## config.mk

```make
export PLATFORM = ihp-sg13g2
export DESIGN_NAME = pcie_logica_master_flat
export DESIGN_NICKNAME = d
export VERILOG_FILES = /design/src/rtl/pcie_logica_master_pkg.sv /design/src/rtl/pcie_logica_master_if.sv /design/src/rtl/pcie_vc_arbiter.sv /design/src/rtl/pcie_logica_master.sv /design/src/flat_wrapper.sv
export SDC_FILE = /design/constraint.sdc
export NUM_CORES = 1
export LEC_CHECK = 0
export ABC_AREA = 1
export BUFFER_PORTS_ARGS = -buffer_cell sg13g2_buf_2
export CAP_MARGIN = 5
export CORE_UTILIZATION = 46
export CTS_BUF_LIST = sg13g2_buf_4 sg13g2_buf_8 sg13g2_buf_16
export CTS_CLUSTER_SIZE = 5
export DETAILED_ROUTE_END_ITERATION = 10
export PLACE_DENSITY = 0.81
export REMOVE_ABC_BUFFERS = 1
export SETUP_SLACK_MARGIN = 0.4
export SLEW_MARGIN = 20
export SYNTH_ARGS = -nofsm -noshare
export SYNTH_HDL_FRONTEND = slang
export SYNTH_HIERARCHICAL = 1
export SYNTH_SLANG_ARGS = --single-unit
```

## constraint.sdc

```tcl
create_clock -name clk -period 1 [get_ports clk]
set_input_delay 0.1 -clock clk [delete_from_list [all_inputs] [get_ports clk]]
set_output_delay 0.1 -clock clk [all_outputs]
set_load 0.01 [all_outputs]
```

## src/rtl/pcie_logica_master_pkg.sv

```systemverilog
// pcie_logica_master_pkg: shared state encoding, FIFO indices and threshold widths
package pcie_logica_master_pkg;
  localparam logic [2:0] S_RESET  = 3'd0;
  localparam logic [2:0] S_INIT   = 3'd1;
  localparam logic [2:0] S_IDLE   = 3'd2;
  localparam logic [2:0] S_ACTIVE = 3'd3;
  localparam logic [2:0] S_ERROR  = 3'd4;
  localparam int MF_IDX  = 0;
  localparam int VC0_IDX = 1;
  localparam int VC1_IDX = 2;
  localparam int D0_IDX  = 3;
  localparam int D1_IDX  = 4;
  localparam int DEF_MF_UW = 2;
  localparam int DEF_VC_UW = 4;
  localparam int DEF_D_UW  = 2;
endpackage

```

## src/rtl/pcie_logica_master_if.sv

```systemverilog
// pcie_logica_master_if: datapath config, FIFO status and pop bundle
interface pcie_logica_master_if
  import pcie_logica_master_pkg::*;
#(
  parameter int MF_UW = DEF_MF_UW,
  parameter int VC_UW = DEF_VC_UW,
  parameter int D_UW  = DEF_D_UW
);
  logic             init;
  logic [MF_UW-1:0] umbral_MF_in;
  logic [VC_UW-1:0] umbral_VC0_in;
  logic [VC_UW-1:0] umbral_VC1_in;
  logic [D_UW-1:0]  umbral_D0_in;
  logic [D_UW-1:0]  umbral_D1_in;
  logic [4:0]       fifo_empty;
  logic [4:0]       fifo_error;
  logic [3:0]       almost_full;
  logic [MF_UW-1:0] umbral_MF;
  logic [VC_UW-1:0] umbral_VC0;
  logic [VC_UW-1:0] umbral_VC1;
  logic [D_UW-1:0]  umbral_D0;
  logic [D_UW-1:0]  umbral_D1;
  logic             pop_MF;
  logic             pop_VC0;
  logic             pop_VC1;
  logic             active_out;
  logic             idle_out;
  logic             error_out;
  logic [4:0]       error_src;
  modport master (
    input  init, umbral_MF_in, umbral_VC0_in, umbral_VC1_in, umbral_D0_in, umbral_D1_in,
           fifo_empty, fifo_error, almost_full,
    output umbral_MF, umbral_VC0, umbral_VC1, umbral_D0, umbral_D1,
           pop_MF, pop_VC0, pop_VC1, active_out, idle_out, error_out, error_src
  );
  modport slave (
    output init, umbral_MF_in, umbral_VC0_in, umbral_VC1_in, umbral_D0_in, umbral_D1_in,
           fifo_empty, fifo_error, almost_full,
    input  umbral_MF, umbral_VC0, umbral_VC1, umbral_D0, umbral_D1,
           pop_MF, pop_VC0, pop_VC1, active_out, idle_out, error_out, error_src
  );
endinterface

```

## src/rtl/pcie_vc_arbiter.sv

```systemverilog
// pcie_vc_arbiter: pop arbitration for MF and VC0/VC1 with downstream backpressure
module pcie_vc_arbiter
  import pcie_logica_master_pkg::*;
(
  input  logic       en,
  input  logic [4:0] fifo_empty,
  input  logic [3:0] almost_full,
  output logic       pop_mf,
  output logic       pop_vc0,
  output logic       pop_vc1
);
  logic mf_room, d_room;
  // almost_full has no MF bit, so its index is the FIFO index minus one
  assign mf_room = !almost_full[VC0_IDX-1] && !almost_full[VC1_IDX-1];
  assign d_room  = !almost_full[D0_IDX-1] && !almost_full[D1_IDX-1];
  assign pop_mf  = en && !fifo_empty[MF_IDX] && mf_room;
  assign pop_vc0 = en && !fifo_empty[VC0_IDX] && d_room;
  assign pop_vc1 = en && !fifo_empty[VC1_IDX] && d_room && !pop_vc0;
endmodule

```

## src/rtl/pcie_logica_master.sv

```systemverilog
// pcie_logica_master: datapath state sequencing, threshold registers and pop arbitration
module pcie_logica_master
  import pcie_logica_master_pkg::*;
#(
  parameter int MF_UW = DEF_MF_UW,
  parameter int VC_UW = DEF_VC_UW,
  parameter int D_UW  = DEF_D_UW
) (
  input logic clk,
  input logic reset_L,
  pcie_logica_master_if.master bus
);
  logic [2:0]       state, state_nxt;
  logic [MF_UW-1:0] umbral_mf;
  logic [VC_UW-1:0] umbral_vc0, umbral_vc1;
  logic [D_UW-1:0]  umbral_d0, umbral_d1;
  logic [4:0]       error_src;
  logic             err, all_empty, run;
  assign err       = |bus.fifo_error;
  assign all_empty = &bus.fifo_empty;
  assign run       = state == S_IDLE || state == S_ACTIVE;
  always_comb begin
    state_nxt = S_RESET;
    case (state)
      S_RESET:  state_nxt = S_INIT;
      S_INIT:   state_nxt = bus.init ? S_INIT : S_IDLE;
      S_IDLE:   state_nxt = err ? S_ERROR : bus.init ? S_INIT : all_empty ? S_IDLE : S_ACTIVE;
      S_ACTIVE: state_nxt = err ? S_ERROR : bus.init ? S_INIT : all_empty ? S_IDLE : S_ACTIVE;
      S_ERROR:  state_nxt = bus.init ? S_INIT : S_ERROR;
      default:  state_nxt = S_RESET;
    endcase
  end
  always_ff @(posedge clk or negedge reset_L) begin
    if (!reset_L) begin
      state      <= S_RESET;
      umbral_mf  <= '0;
      umbral_vc0 <= '0;
      umbral_vc1 <= '0;
      umbral_d0  <= '0;
      umbral_d1  <= '0;
      error_src  <= '0;
    end else begin
      state <= state_nxt;
      if (state == S_INIT) begin
        umbral_mf  <= bus.umbral_MF_in;
        umbral_vc0 <= bus.umbral_VC0_in;
        umbral_vc1 <= bus.umbral_VC1_in;
        umbral_d0  <= bus.umbral_D0_in;
        umbral_d1  <= bus.umbral_D1_in;
      end
      error_src <= state == S_INIT ? 5'b0 : (run && err) ? bus.fifo_error : error_src;
    end
  end
  assign bus.umbral_MF  = umbral_mf;
  assign bus.umbral_VC0 = umbral_vc0;
  assign bus.umbral_VC1 = umbral_vc1;
  assign bus.umbral_D0  = umbral_d0;
  assign bus.umbral_D1  = umbral_d1;
  assign bus.error_src  = error_src;
  assign bus.active_out = state == S_ACTIVE;
  assign bus.idle_out   = state == S_IDLE;
  assign bus.error_out  = state == S_ERROR;
  pcie_vc_arbiter u_arb (
    .en          (state == S_ACTIVE),
    .fifo_empty  (bus.fifo_empty),
    .almost_full (bus.almost_full),
    .pop_mf      (bus.pop_MF),
    .pop_vc0     (bus.pop_VC0),
    .pop_vc1     (bus.pop_VC1)
  );
endmodule

```

## src/flat_wrapper.sv

```systemverilog
// flat-port wrapper written by rule: the top's interface ports become plain ports
module pcie_logica_master_flat import pcie_logica_master_pkg::*;
#(
  parameter int MF_UW = DEF_MF_UW,
  parameter int VC_UW = DEF_VC_UW,
  parameter int D_UW  = DEF_D_UW
)
  (clk, reset_L, bus_init, bus_umbral_MF_in, bus_umbral_VC0_in, bus_umbral_VC1_in, bus_umbral_D0_in, bus_umbral_D1_in, bus_fifo_empty, bus_fifo_error, bus_almost_full, bus_umbral_MF, bus_umbral_VC0, bus_umbral_VC1, bus_umbral_D0, bus_umbral_D1, bus_pop_MF, bus_pop_VC0, bus_pop_VC1, bus_active_out, bus_idle_out, bus_error_out, bus_error_src);
  pcie_logica_master_if #(.MF_UW(MF_UW), .VC_UW(VC_UW), .D_UW(D_UW)) bus_i ();
  input logic clk;
  input logic reset_L;
  input wire logic [$bits(bus_i.init)-1:0] bus_init;
  input wire logic [$bits(bus_i.umbral_MF_in)-1:0] bus_umbral_MF_in;
  input wire logic [$bits(bus_i.umbral_VC0_in)-1:0] bus_umbral_VC0_in;
  input wire logic [$bits(bus_i.umbral_VC1_in)-1:0] bus_umbral_VC1_in;
  input wire logic [$bits(bus_i.umbral_D0_in)-1:0] bus_umbral_D0_in;
  input wire logic [$bits(bus_i.umbral_D1_in)-1:0] bus_umbral_D1_in;
  input wire logic [$bits(bus_i.fifo_empty)-1:0] bus_fifo_empty;
  input wire logic [$bits(bus_i.fifo_error)-1:0] bus_fifo_error;
  input wire logic [$bits(bus_i.almost_full)-1:0] bus_almost_full;
  output wire logic [$bits(bus_i.umbral_MF)-1:0] bus_umbral_MF;
  output wire logic [$bits(bus_i.umbral_VC0)-1:0] bus_umbral_VC0;
  output wire logic [$bits(bus_i.umbral_VC1)-1:0] bus_umbral_VC1;
  output wire logic [$bits(bus_i.umbral_D0)-1:0] bus_umbral_D0;
  output wire logic [$bits(bus_i.umbral_D1)-1:0] bus_umbral_D1;
  output wire logic [$bits(bus_i.pop_MF)-1:0] bus_pop_MF;
  output wire logic [$bits(bus_i.pop_VC0)-1:0] bus_pop_VC0;
  output wire logic [$bits(bus_i.pop_VC1)-1:0] bus_pop_VC1;
  output wire logic [$bits(bus_i.active_out)-1:0] bus_active_out;
  output wire logic [$bits(bus_i.idle_out)-1:0] bus_idle_out;
  output wire logic [$bits(bus_i.error_out)-1:0] bus_error_out;
  output wire logic [$bits(bus_i.error_src)-1:0] bus_error_src;
  assign bus_i.init = bus_init;
  assign bus_i.umbral_MF_in = bus_umbral_MF_in;
  assign bus_i.umbral_VC0_in = bus_umbral_VC0_in;
  assign bus_i.umbral_VC1_in = bus_umbral_VC1_in;
  assign bus_i.umbral_D0_in = bus_umbral_D0_in;
  assign bus_i.umbral_D1_in = bus_umbral_D1_in;
  assign bus_i.fifo_empty = bus_fifo_empty;
  assign bus_i.fifo_error = bus_fifo_error;
  assign bus_i.almost_full = bus_almost_full;
  assign bus_umbral_MF = bus_i.umbral_MF;
  assign bus_umbral_VC0 = bus_i.umbral_VC0;
  assign bus_umbral_VC1 = bus_i.umbral_VC1;
  assign bus_umbral_D0 = bus_i.umbral_D0;
  assign bus_umbral_D1 = bus_i.umbral_D1;
  assign bus_pop_MF = bus_i.pop_MF;
  assign bus_pop_VC0 = bus_i.pop_VC0;
  assign bus_pop_VC1 = bus_i.pop_VC1;
  assign bus_active_out = bus_i.active_out;
  assign bus_idle_out = bus_i.idle_out;
  assign bus_error_out = bus_i.error_out;
  assign bus_error_src = bus_i.error_src;
  pcie_logica_master #(.MF_UW(MF_UW), .VC_UW(VC_UW), .D_UW(D_UW)) u_core (.clk(clk), .reset_L(reset_L), .bus(bus_i));
endmodule
```

==> results of run 1 <==
-- cells by family (layout without fill, tap and decap cells) --
kind of cell / after synthesis / count (layout)
buf+inv: 17 / 96
simple gates: 27 / 27
mux: 14 / 14
compound gates: 8 / 8
flops: 22 / 22
-- final timing paths --
path,startpoint,to,slack (ps),depth (start not counted)
max in group asynchronous,reset_L,u_core/bus.umbral_VC1[0]$_DFFE_PN0P_,550,2
worst max-delay path,u_core/state[1]$_DFF_PN0_,u_core/state[0]$_DFF_PN0_,60,9
min in group asynchronous,reset_L,u_core/bus.umbral_D0[0]$_DFFE_PN0P_,150,1
worst min register to register,u_core/bus.error_src[1]$_DFFE_PN0P_,u_core/bus.error_src[1]$_DFFE_PN0P_,310,2
worst max register to register,u_core/state[1]$_DFF_PN0_,u_core/state[0]$_DFF_PN0_,60,9
worst min-delay path,bus_init,u_core/state[1]$_DFF_PN0_,30,2
-- report_power, final --
part | switching, mW | total [mW] | internal, mW
combinational | 0.621 | 1.48 | 0.864
clock | 0.191 | 0.382 | 0.190
sequential | 0.158 | 1.99 | 1.84
total | 0.970 | 3.86 | 2.89
-- critical path: stages, from the launching register on --
cell	delay [ps]
dfrbpq_2	200
inv_4	30
buf_2	90
nand3b_1	110
buf_2	110
buf_1	80
buf_1	80
nand3_1	50
nand2_1	50
nand2_1	30
-- flip-flops by register name, summed over array words and instances, names as in the netlist --
register and flops:
u_core/bus.umbral_VC0 4, u_core/bus.error_src 5, u_core/bus.umbral_D1 2, u_core/bus.umbral_MF 2
u_core/bus.umbral_D0 2, u_core/state 3, u_core/bus.umbral_VC1 4
-- cells in the mapped netlist, types with 2 or more instances --
| cell type | count | area [um2] |
|---|---|---|
| nand2_1 | 6 | 43.5 |
| inv_2 | 2 | 14.5 |
| buf_4 | 2 | 29.0 |
| nor2_1 | 3 | 21.8 |
| inv_1 | 11 | 59.9 |
| nor2b_1 | 2 | 18.1 |
| dfrbpq_1 | 22 | 1080 |
| nand3_1 | 9 | 81.6 |
| nor3_1 | 4 | 36.3 |
| a21oi_1 | 2 | 18.1 |
| o21ai_1 | 6 | 54.4 |
| mux2_1 | 14 | 254 |
-- per-layer routing --
metal / part of all wire / track usage / up-vias
Metal5: 0 / 0 / -
Metal4: 0.0063 / 0 / 0
Metal2: 0.64 / 0.192 / 387
Metal3: 0.35 / 0.0851 / 8
Metal1: - / - / 467
-- metrics by stage --
step	TNS, ps	hold WS [ps]
2_1_floorplan	-3820	153
3_3_place_gp	0	227
3_5_place_dp	0	233
4_1_cts	0	34.2
5_1_grt	-20.8	29.1
6_report	0	31.8
-- cell type report --
type	instances	area, um2
sequential	22	1100
clock inverter	2	10.9
timing repair buffer	75	704
fill	162	1150
inverter	14	87.1
multi-input combinational	49	593
clock buffer	5	72.6
-- timing repair --
action / CTS / global route
setup buffers: 8 / 5
resized for setup: 14 / 11
gates cloned: 0 / 0
hold buffers: 0 / 0
endpoints found under the setup margin: 28 / 39
pin swaps: 6 / 1
==> qor.yml, run 1 <==
clock_network:
  clk_latency_ps: 190
  cts_tree: "done"
  clk_pin_slew_worst_paths_ps: 50
  numCtsBuffers: 5
  cts_h_tree_depth: 2
  clock_sink_count: 22
  ctsLongestPathBuffers: 2
  clockRootBuffer: "buf_4"
layout:
  final_area_um2: 2570
  drive_above_1_share: 0.539
  finish.net_count: 198
  n_antenna_cell: 0
  layout_commonest_cell: "buf_2"
  final_core_utilization: 0.691
  flow.area_growth_from_synthesis_pct: 45.1
  most-common-layout-cells: "61 x buf_2, 14 x mux2_1, 12 x inv_1, 12 x dfrbpq_2, 11 x buf_1"
  fin_cells: 167
synthesis:
  ys_seq_elements: 22
  syn_area_um2: 1770
  synth.area.mux_share: 0.144
  synthXorXnorAreaFrac: 0
  syn-instance-count: 88
  post_synth_and_or_nand_nor_area_fraction: 0.136
  post_synthesis_sequential_area_ratio: 0.609
  avgSynthCellArea_um2: 20.1
  synth_compound_gate_area_share: 0.0410
  synth_comb_area_leader: "multiplexers"
  ys.warnings.count: 5
  synth_flop_cell: "dfrbpq_1"
  ys_types: 17
global_route:
  number_of_global_route_vias_before_repair: 906
  track_usage: 0.0654
  overflow: 0
  grt_antenna_before_repair: 0
  pin_count_of_the_biggest_net_entering_global_routing: 9
  first_pass_grt_wire_length_um: 6420
detailed_routing:
  finalWirelength_um: 4290
  drc: 0
  drt_iter0_drc: 46
  metal3_wirelength_um: 1510
  routedLengthmetal2_um: 2760
  dr_wl_metal4_um: 27
  post_drt_via_cell_ratio: 5.16
  drt_pass1_iterations: 4
  wl_per_cell_um: 25.7
  antenna_violating_nets_post_route: 0
  route.vias.total: 862
timing:
  setup_viol: 0
  post_route_worst_setup_slack_ps: 59.3
  drv_slew: 0
  rsz0062_at_grt: "true"
  period_needed_ps: 941
  transition_time_at_the_pin_with_the_least_slew_margin_ps: 221
  fanout_violations: 0
  post-route-period-util: 0.941
  fin_worst_skew_ps: 6.22
  finalHoldViolations: 0
  maxClockFrequency_ghz: 1.06
  slew_headroom: 0.912
place:
  place.gp.congestion: 0.468
  post_dp_cell_area_um2: 2300
  detail_placement_hpwl_um: 3360
  placedCellCount: 147
  minimum_setup_slack_after_placement_ps: 61.3
  io_buffer_count: 55
floorplanning:
  fp.dieH_um: 97.0
  core_region_area_um2: 3720
  start_util: 0.476
  fp.dieArea_um2: 9410
  nWellTaps: 0
  pin_count: 56
  rows: 16
  dieWidth_um: 97.0
critical_path:
  cp_data_arrival_time_ps: 1020
  crit_type: "reg -> reg"
  critPathCaptureType: "flip-flop"
  cp_max_fo: 4
  worst_setup_path_start_kind: "flip-flop"
  worst-endpoint-required_ps: 1080
hold_path:
  hold_class: "in -> reg"
power:
  p_leak_nw: 93.8
  power-per-cell-area_nw_per_um2: 1500
  post-layout-total-power_mw: 3.86
  max-vdd-ir-drop_mv: 31.6
run:
  max-cap-violations: 0
run_status:
  outcome: "finished, final reports clean"
No activity file was read; power rests on OpenSTA's default activity.
==> run 2: changes to the inputs <==
==> constraint.sdc (replaced) <==
create_clock -name clk -period 1 [get_ports clk]
set_input_delay 0.2 -clock clk [delete_from_list [all_inputs] [get_ports clk]]
set_output_delay 0.2 -clock clk [all_outputs]
set_load 0.01 [all_outputs]
==> run 2 against run 1 <==
  * The run now ends with negative setup slack unresolved
  * Sequential power about the same
  * Global-route usage increased by 0.22 points
  * Clock power increased by 3%
  * Cell area is 12% higher
  * Die area did not move
  * Sequential share of layout area shrank 5.2 points
  * Register-to-register slack worse by 80 ps
  * Combinational power increased by 39%
  * Hold slack gained 100 ps
  * Non-clock buffer count increased by 24
  * Total power grew 14%
  * Utilization up 8.6 points
  * Largest power group is now combinational cells
==> qor.yml, run 2 (same netlist as run 1, synthesis figures left out) <==
floorplanning:
  core_region_area_um2: 3720  # unchanged
  pin_count: 56  # unchanged
  start_util: 0.476  # unchanged
  rows: 16  # unchanged
  nWellTaps: 0  # unchanged
  fp.dieH_um: 97.0  # unchanged
  dieWidth_um: 97.0  # unchanged
  fp.dieArea_um2: 9410  # unchanged
detailed_routing:
  wl_per_cell_um: 25.7  # -0.20%
  drt_pass1_iterations: 4  # unchanged
  drt_iter0_drc: 68  # +48%
  route.vias.total: 975  # +13%
  finalWirelength_um: 4900  # +14%
  post_drt_via_cell_ratio: 5.10  # -1.1%
  drc: 0  # unchanged
  antenna_violating_nets_post_route: 0  # unchanged
timing:
  drv_slew: 0  # unchanged
  rsz0062_at_grt: "true"
  slew_headroom: 0.948  # +0.0355
  post_route_worst_setup_slack_ps: -73.8  # -133 ps
  fin_worst_skew_ps: 3.84  # -2.38 ps
  finalHoldViolations: 0  # unchanged
  maxClockFrequency_ghz: 0.931  # -12%
  period_needed_ps: 1070  # +133 ps
  post-route-period-util: 1.07  # +0.133
  setup_viol: 14  # +14
  transition_time_at_the_pin_with_the_least_slew_margin_ps: 132  # -89.1 ps
  fanout_violations: 0  # unchanged
clock_network:
  cts_tree: "done"
  numCtsBuffers: 5  # unchanged
  clock_sink_count: 22  # unchanged
  ctsLongestPathBuffers: 2  # unchanged
  clk_pin_slew_worst_paths_ps: 50  # about the same
  clk_latency_ps: 200  # about the same
  cts_h_tree_depth: 2  # unchanged
  clockRootBuffer: "buf_4"
place:
  post_dp_cell_area_um2: 2300  # about the same
  minimum_setup_slack_after_placement_ps: 54.3  # -7.04 ps
  placedCellCount: 147  # unchanged
  detail_placement_hpwl_um: 3140  # -6.4%
  place.gp.congestion: 0.468  # about the same
  io_buffer_count: 55  # unchanged
critical_path:
  worstReg2RegStart: "u_core/state[0]$_DFF_PN0_"
  cp_max_fo: 3  # -1
  critPathCaptureType: "output pin"
  worst_path_most_repeated_cell: "nor3_2"
  worst_setup_path_start_kind: "flip-flop"
  critPathBufInv: 3  # -2
  crit_type: "reg -> out"
  crit_path_top_delay_cell: "dfrbpq_2"
  setup.worst_path.start: "u_core/state[0]$_DFF_PN0_"
  crit_chain: "inv_4 > nor3_2 > buf_1 > nand2_2 > nor3_2 > buf_2"
  worst-endpoint-required_ps: 800  # -280 ps
  worst_path_dominant_cell_family: "buffers and inverters"
  critical_path.max_stage_delay_ps: 210  # about the same
  cp_data_arrival_time_ps: 870  # -150 ps
layout:
  flow.area_growth_from_synthesis_pct: 63.2
  final_core_utilization: 0.777  # +0.0859
  finish.net_count: 222  # +12%
  fin_cells: 191  # +14%
  registers.top_by_ff_count: "u_core/bus.error_src"
  drive_above_1_share: 0.450  # -0.0887
  n_antenna_cell: 0  # unchanged
  number_of_flip_flops_under_the_largest_register_name: 5  # unchanged
  most-common-layout-cells: "55 x buf_2, 34 x buf_1, 17 x dfrbpq_1"
  layout_commonest_cell: "buf_2"
  final_area_um2: 2890  # +12%
hold_path:
  timing.hold.worst.start: "bus_init"
  hold_class: "in -> reg"
run:
  max-cap-violations: 0  # unchanged
global_route:
  grt_antenna_before_repair: 0  # unchanged
  overflow: 0  # unchanged
  first_pass_grt_wire_length_um: 6620  # +3.3%
  track_usage: 0.0676  # +0.00216
  pin_count_of_the_biggest_net_entering_global_routing: 9  # unchanged
  number_of_global_route_vias_before_repair: 948  # +4.6%
power:
  power-per-cell-area_nw_per_um2: 1530  # +1.5%
  max-vdd-ir-drop_mv: 15.2  # -52%
  p_leak_nw: 82.2  # -12%
run_status:
  violated_checks: "negative setup slack"
  outcome: "finished with violations"
==> run 2: report_power, final <==
group	internal, mW	switching, mW
combinational	1.27	0.780
sequential	1.81	0.152
clock	0.190	0.204
total	3.27	1.14
==> run 2: what timing repair did <==
| action | in CTS | in global routing |
|---|---|---|
| hold buffers | 0 | 0 |
| pin swaps | 4 | 3 |
| endpoints found under the setup margin | 47 | 47 |
| setup buffers | 27 | 10 |
| gates resized for setup | 19 | 10 |
==> run 2: final timing paths <==
| kind | endpoint | slack [ps] | cells past startpoint |
|---|---|---|---|
| max in group asynchronous | u_core/bus.error_src[2]$_DFFE_PN0P_ | 550 | 2 |
| setup / recovery | bus_pop_MF | -70 | 6 |
| hold reg to reg | u_core/bus.error_src[0]$_DFFE_PN0P_ | 360 | 3 |
| hold / removal | u_core/state[1]$_DFF_PN0_ | 130 | 2 |
| min in group asynchronous | u_core/bus.umbral_VC0[0]$_DFFE_PN0P_ | 250 | 1 |
| setup reg to reg | u_core/bus.umbral_VC0[2]$_DFFE_PN0P_ | -20 | 7 |
==> run 2: area by class of cell <==
cell class	instances	area, um2
flip-flops and latches	22	1090
repair buffers	99	1030
fillers	134	829
multi-input cells	49	601
inverters	14	90.7
clock buffers	5	72.6
clock inverters	2	10.9
==> run 2: worst register-to-register path, stage by stage, from the launching register on <==
cell      delay, ps
dfrbpq_2        210
buf_1            90
buf_8            80
buf_8            60
nand3b_1        110
buf_8           120
buf_16           80
mux2_1          140
==> run 2: layer usage <==
layer   wire length (um)  share of wire  global-route usage  vias to the layer above
Metal5                 0              0                   0                        -
Metal4               135          0.028                   0                        0
Metal3              1680           0.34              0.0926                       18
Metal2              3090           0.63               0.192                      439
Metal1                 -              -                   -                      518
==> run 2: metrics by stage <==
stage / hold slack, ps / total power [mW] / setup TNS (ps)
6_report: 133 / 4.41 / -272
2_1_floorplan: 253 / 2.61 / -3820
4_1_cts: 124 / 4.14 / -29.1
3_3_place_gp: 281 / 3.12 / 0
5_1_grt: 137 / 4.63 / -1250
3_5_place_dp: 285 / 3.16 / 0
==> run 3: changes to the inputs <==
--- a/config.mk
+++ b/config.mk
@@ -12,6 +12,7 @@
 export CTS_BUF_LIST = sg13g2_buf_4 sg13g2_buf_8 sg13g2_buf_16
 export CTS_CLUSTER_SIZE = 5
 export DETAILED_ROUTE_END_ITERATION = 10
+export MAX_ROUTING_LAYER = Metal4
 export PLACE_DENSITY = 0.81
 export REMOVE_ABC_BUFFERS = 1
 export SETUP_SLACK_MARGIN = 0.4
==> run 3 against run 2 <==
  * The run still ends with negative setup slack unresolved
  * First-iteration DRC count increased by 26%
  * Cell area unchanged
  * Critical path depth unchanged
  * Worst setup slack improved by 1.6 ps
==> qor.yml, run 3 (same netlist as run 1, synthesis figures left out) <==
run_status:
  outcome: "finished with violations"
  violated_checks: "negative setup slack"
global_route:
  first_pass_grt_wire_length_um: 6640  # +0.21%
  grt_antenna_before_repair: 0  # unchanged
  track_usage: 0.0945  # +0.0269
  overflow: 0  # unchanged
  number_of_global_route_vias_before_repair: 954  # +0.63%
  pin_count_of_the_biggest_net_entering_global_routing: 9  # unchanged
clock_network:
  ctsHoldBuffers: 0  # unchanged
  clockRootBuffer: "buf_4"
  cts_h_tree_depth: 2  # unchanged
  clock_sink_count: 22  # unchanged
  clk_latency_ps: 200  # about the same
  clk_pin_slew_worst_paths_ps: 50  # about the same
  cts_tree: "done"
  ctsLongestPathBuffers: 2  # unchanged
  numCtsBuffers: 5  # unchanged
layout:
  layout_commonest_cell: "buf_2"
  most-common-layout-cells: "55 x buf_2, 34 x buf_1, 17 x dfrbpq_1"
  n_antenna_cell: 0  # unchanged
  flow.area_growth_from_synthesis_pct: 63.2  # unchanged
  drive_above_1_share: 0.450  # unchanged
  finish.net_count: 222  # unchanged
  fin_cells: 191  # unchanged
  fill_cells: 134  # unchanged
  registers.top_by_ff_count: "u_core/bus.error_src"
  final_area_um2: 2890  # unchanged
  number_of_flip_flops_under_the_largest_register_name: 5  # unchanged
critical_path:
  worst_setup_path_start_kind: "flip-flop"
  worst-endpoint-required_ps: 800  # about the same
  worst_path_most_repeated_cell: "nor3_2"
  timing.critical_path.depth: 6  # unchanged
  r2r_setup_slack_ps: -30  # about the same
  critical_path.max_stage_delay_ps: 220  # about the same
  crit_chain: "inv_4 > nor3_2 > buf_1 > nand2_2 > nor3_2 > buf_2"
  cp_max_fo: 4  # +1
  worst_r2r_path_depth: 7  # unchanged
  critPathBufInv: 3  # unchanged
  timing.rr.end: "u_core/bus.umbral_VC0[2]$_DFFE_PN0P_"
  crit_type: "reg -> out"
  critPathCaptureType: "output pin"
  worstReg2RegStart: "u_core/state[0]$_DFF_PN0_"
  cp_data_arrival_time_ps: 870  # about the same
  worst_path_dominant_cell_family: "buffers and inverters"
  crit_path_top_delay_cell: "dfrbpq_2"
run:
  max-cap-violations: 0  # unchanged
power:
  p_leak_nw: 82.2  # unchanged
  power-per-cell-area_nw_per_um2: 1530  # +0.17%
  post-layout-total-power_mw: 4.41  # +0.17%
  max-vdd-ir-drop_mv: 15.2  # +0.12%
detailed_routing:
  routedLengthmetal2_um: 3160  # +2.3%
  finalWirelength_um: 4910  # +0.24%
  drt_iter0_drc: 86  # +26%
  antenna_violating_nets_post_route: 0  # unchanged
  drt_pass1_iterations: 4  # unchanged
  route.vias.total: 972  # -0.31%
  dr_wl_metal4_um: 70  # -48%
  wl_per_cell_um: 25.7  # +0.24%
  post_drt_via_cell_ratio: 5.09  # -0.31%
  metal3_wirelength_um: 1680  # +0.36%
  drc: 0  # unchanged
timing:
  totalNegativeSetupSlack_ps: -281  # -9.71 ps
  period_needed_ps: 1070  # -1.64 ps
  transition_time_at_the_pin_with_the_least_slew_margin_ps: 134  # +2.87 ps
  fin_worst_skew_ps: 4.86  # +1.01 ps
  setup_viol: 14  # unchanged
  post-route-period-util: 1.07  # -0.00164
  drv_slew: 0  # unchanged
  rsz0062_at_grt: "true"
  maxClockFrequency_ghz: 0.933  # +0.15%
  fanout_violations: 0  # unchanged
  post_route_worst_setup_slack_ps: -72.2  # +1.64 ps
  finalHoldViolations: 0  # unchanged
  slew_headroom: 0.946  # -0.00115
floorplanning:
  nWellTaps: 0  # unchanged
  core_region_area_um2: 3720  # unchanged
  start_util: 0.476  # unchanged
  dieWidth_um: 97.0  # unchanged
  fp.dieH_um: 97.0  # unchanged
  pin_count: 56  # unchanged
  rows: 16  # unchanged
  fp.dieArea_um2: 9410  # unchanged
hold_path:
  hold_class: "in -> reg"
  worst_hold_path.endpoint: "u_core/state[1]$_DFF_PN0_"
  timing.hold.worst.start: "bus_init"
  holdPathStages: 2  # unchanged
place:
  post_dp_cell_area_um2: 2300  # unchanged
  placedCellCount: 147  # unchanged
  place.gp.congestion: 0.579  # +24%
  io_buffer_count: 55  # unchanged
  minimum_setup_slack_after_placement_ps: 54.3  # unchanged
  detail_placement_hpwl_um: 3140  # unchanged
==> run 3: cell counts in the layout (fill, tap and decap cells not counted) <==
No cell type changed its count.
==> run 3: timing repair <==
action,4_1_cts,5_1_grt
endpoints found under the setup margin,47,47
gates resized for setup,19,10
setup buffers,27,10
pin swaps,4,3
==> run 3: stage by stage <==
stage,hold slack (ps),util
after global placement,281,0.619
after global routing,137,0.777
final,141,0.777
after detailed placement,285,0.619
after CTS,124,0.740
after floorplan,253,-
==> run 3: worst max path at each step <==
stage / from / endpoint / slack, ps
6_report: u_core/state[1]$_DFF_PN0_ / bus_pop_MF / -70
3_3_place_gp: u_core/state[2]$_DFF_PN0_ / u_core/bus.umbral_VC0[1]$_DFFE_PN0P_ / 70
4_1_cts: u_core/state[1]$_DFF_PN0_ / bus_pop_VC0 / -10
3_5_place_dp: u_core/state[2]$_DFF_PN0_ / u_core/bus.umbral_MF[0]$_DFFE_PN0P_ / 50
2_1_floorplan: u_core/state[2]$_DFF_PN0_ / u_core/bus.umbral_D0[0]$_DFFE_PN0P_ / -190
5_1_grt: u_core/state[0]$_DFF_PN0_ / bus_pop_VC0 / -140
==> run 3: cell type report <==
cell class | instances | area [um2] | area share
clock buffers | 5 | 72.6 | 0.0251
clock inverters | 2 | 10.9 | 0.00377
inverters | 14 | 90.7 | 0.0314
multi-input cells | 49 | 601 | 0.208
flip-flops and latches | 22 | 1090 | 0.376
repair buffers | 99 | 1030 | 0.355
==> run 3: routing by layer <==
| layer | share of wire | up-vias | track usage |
|---|---|---|---|
| Metal1 | - | 518 | - |
| Metal3 | 0.34 | 13 | 0.0926 |
| Metal4 | 0.014 | 0 | 0 |
| Metal5 | 0 | - | - |
| Metal2 | 0.64 | 441 | 0.192 |
==> run 3: worst register-to-register path, stage delays in order (launching register included) <==
cell and delay, ps:
dfrbpq_2 210, buf_1 90, buf_8 80, buf_8 60, nand3b_1 110, buf_8 120
buf_16 80, mux2_1 150
==> run 3: power by group <==
| part | internal (mW) | switching (mW) | total [mW] |
|---|---|---|---|
| logic | 1.27 | 0.787 | 2.06 |
| registers | 1.81 | 0.152 | 1.96 |
| clock network | 0.190 | 0.204 | 0.394 |
| total | 3.27 | 1.14 | 4.41 |
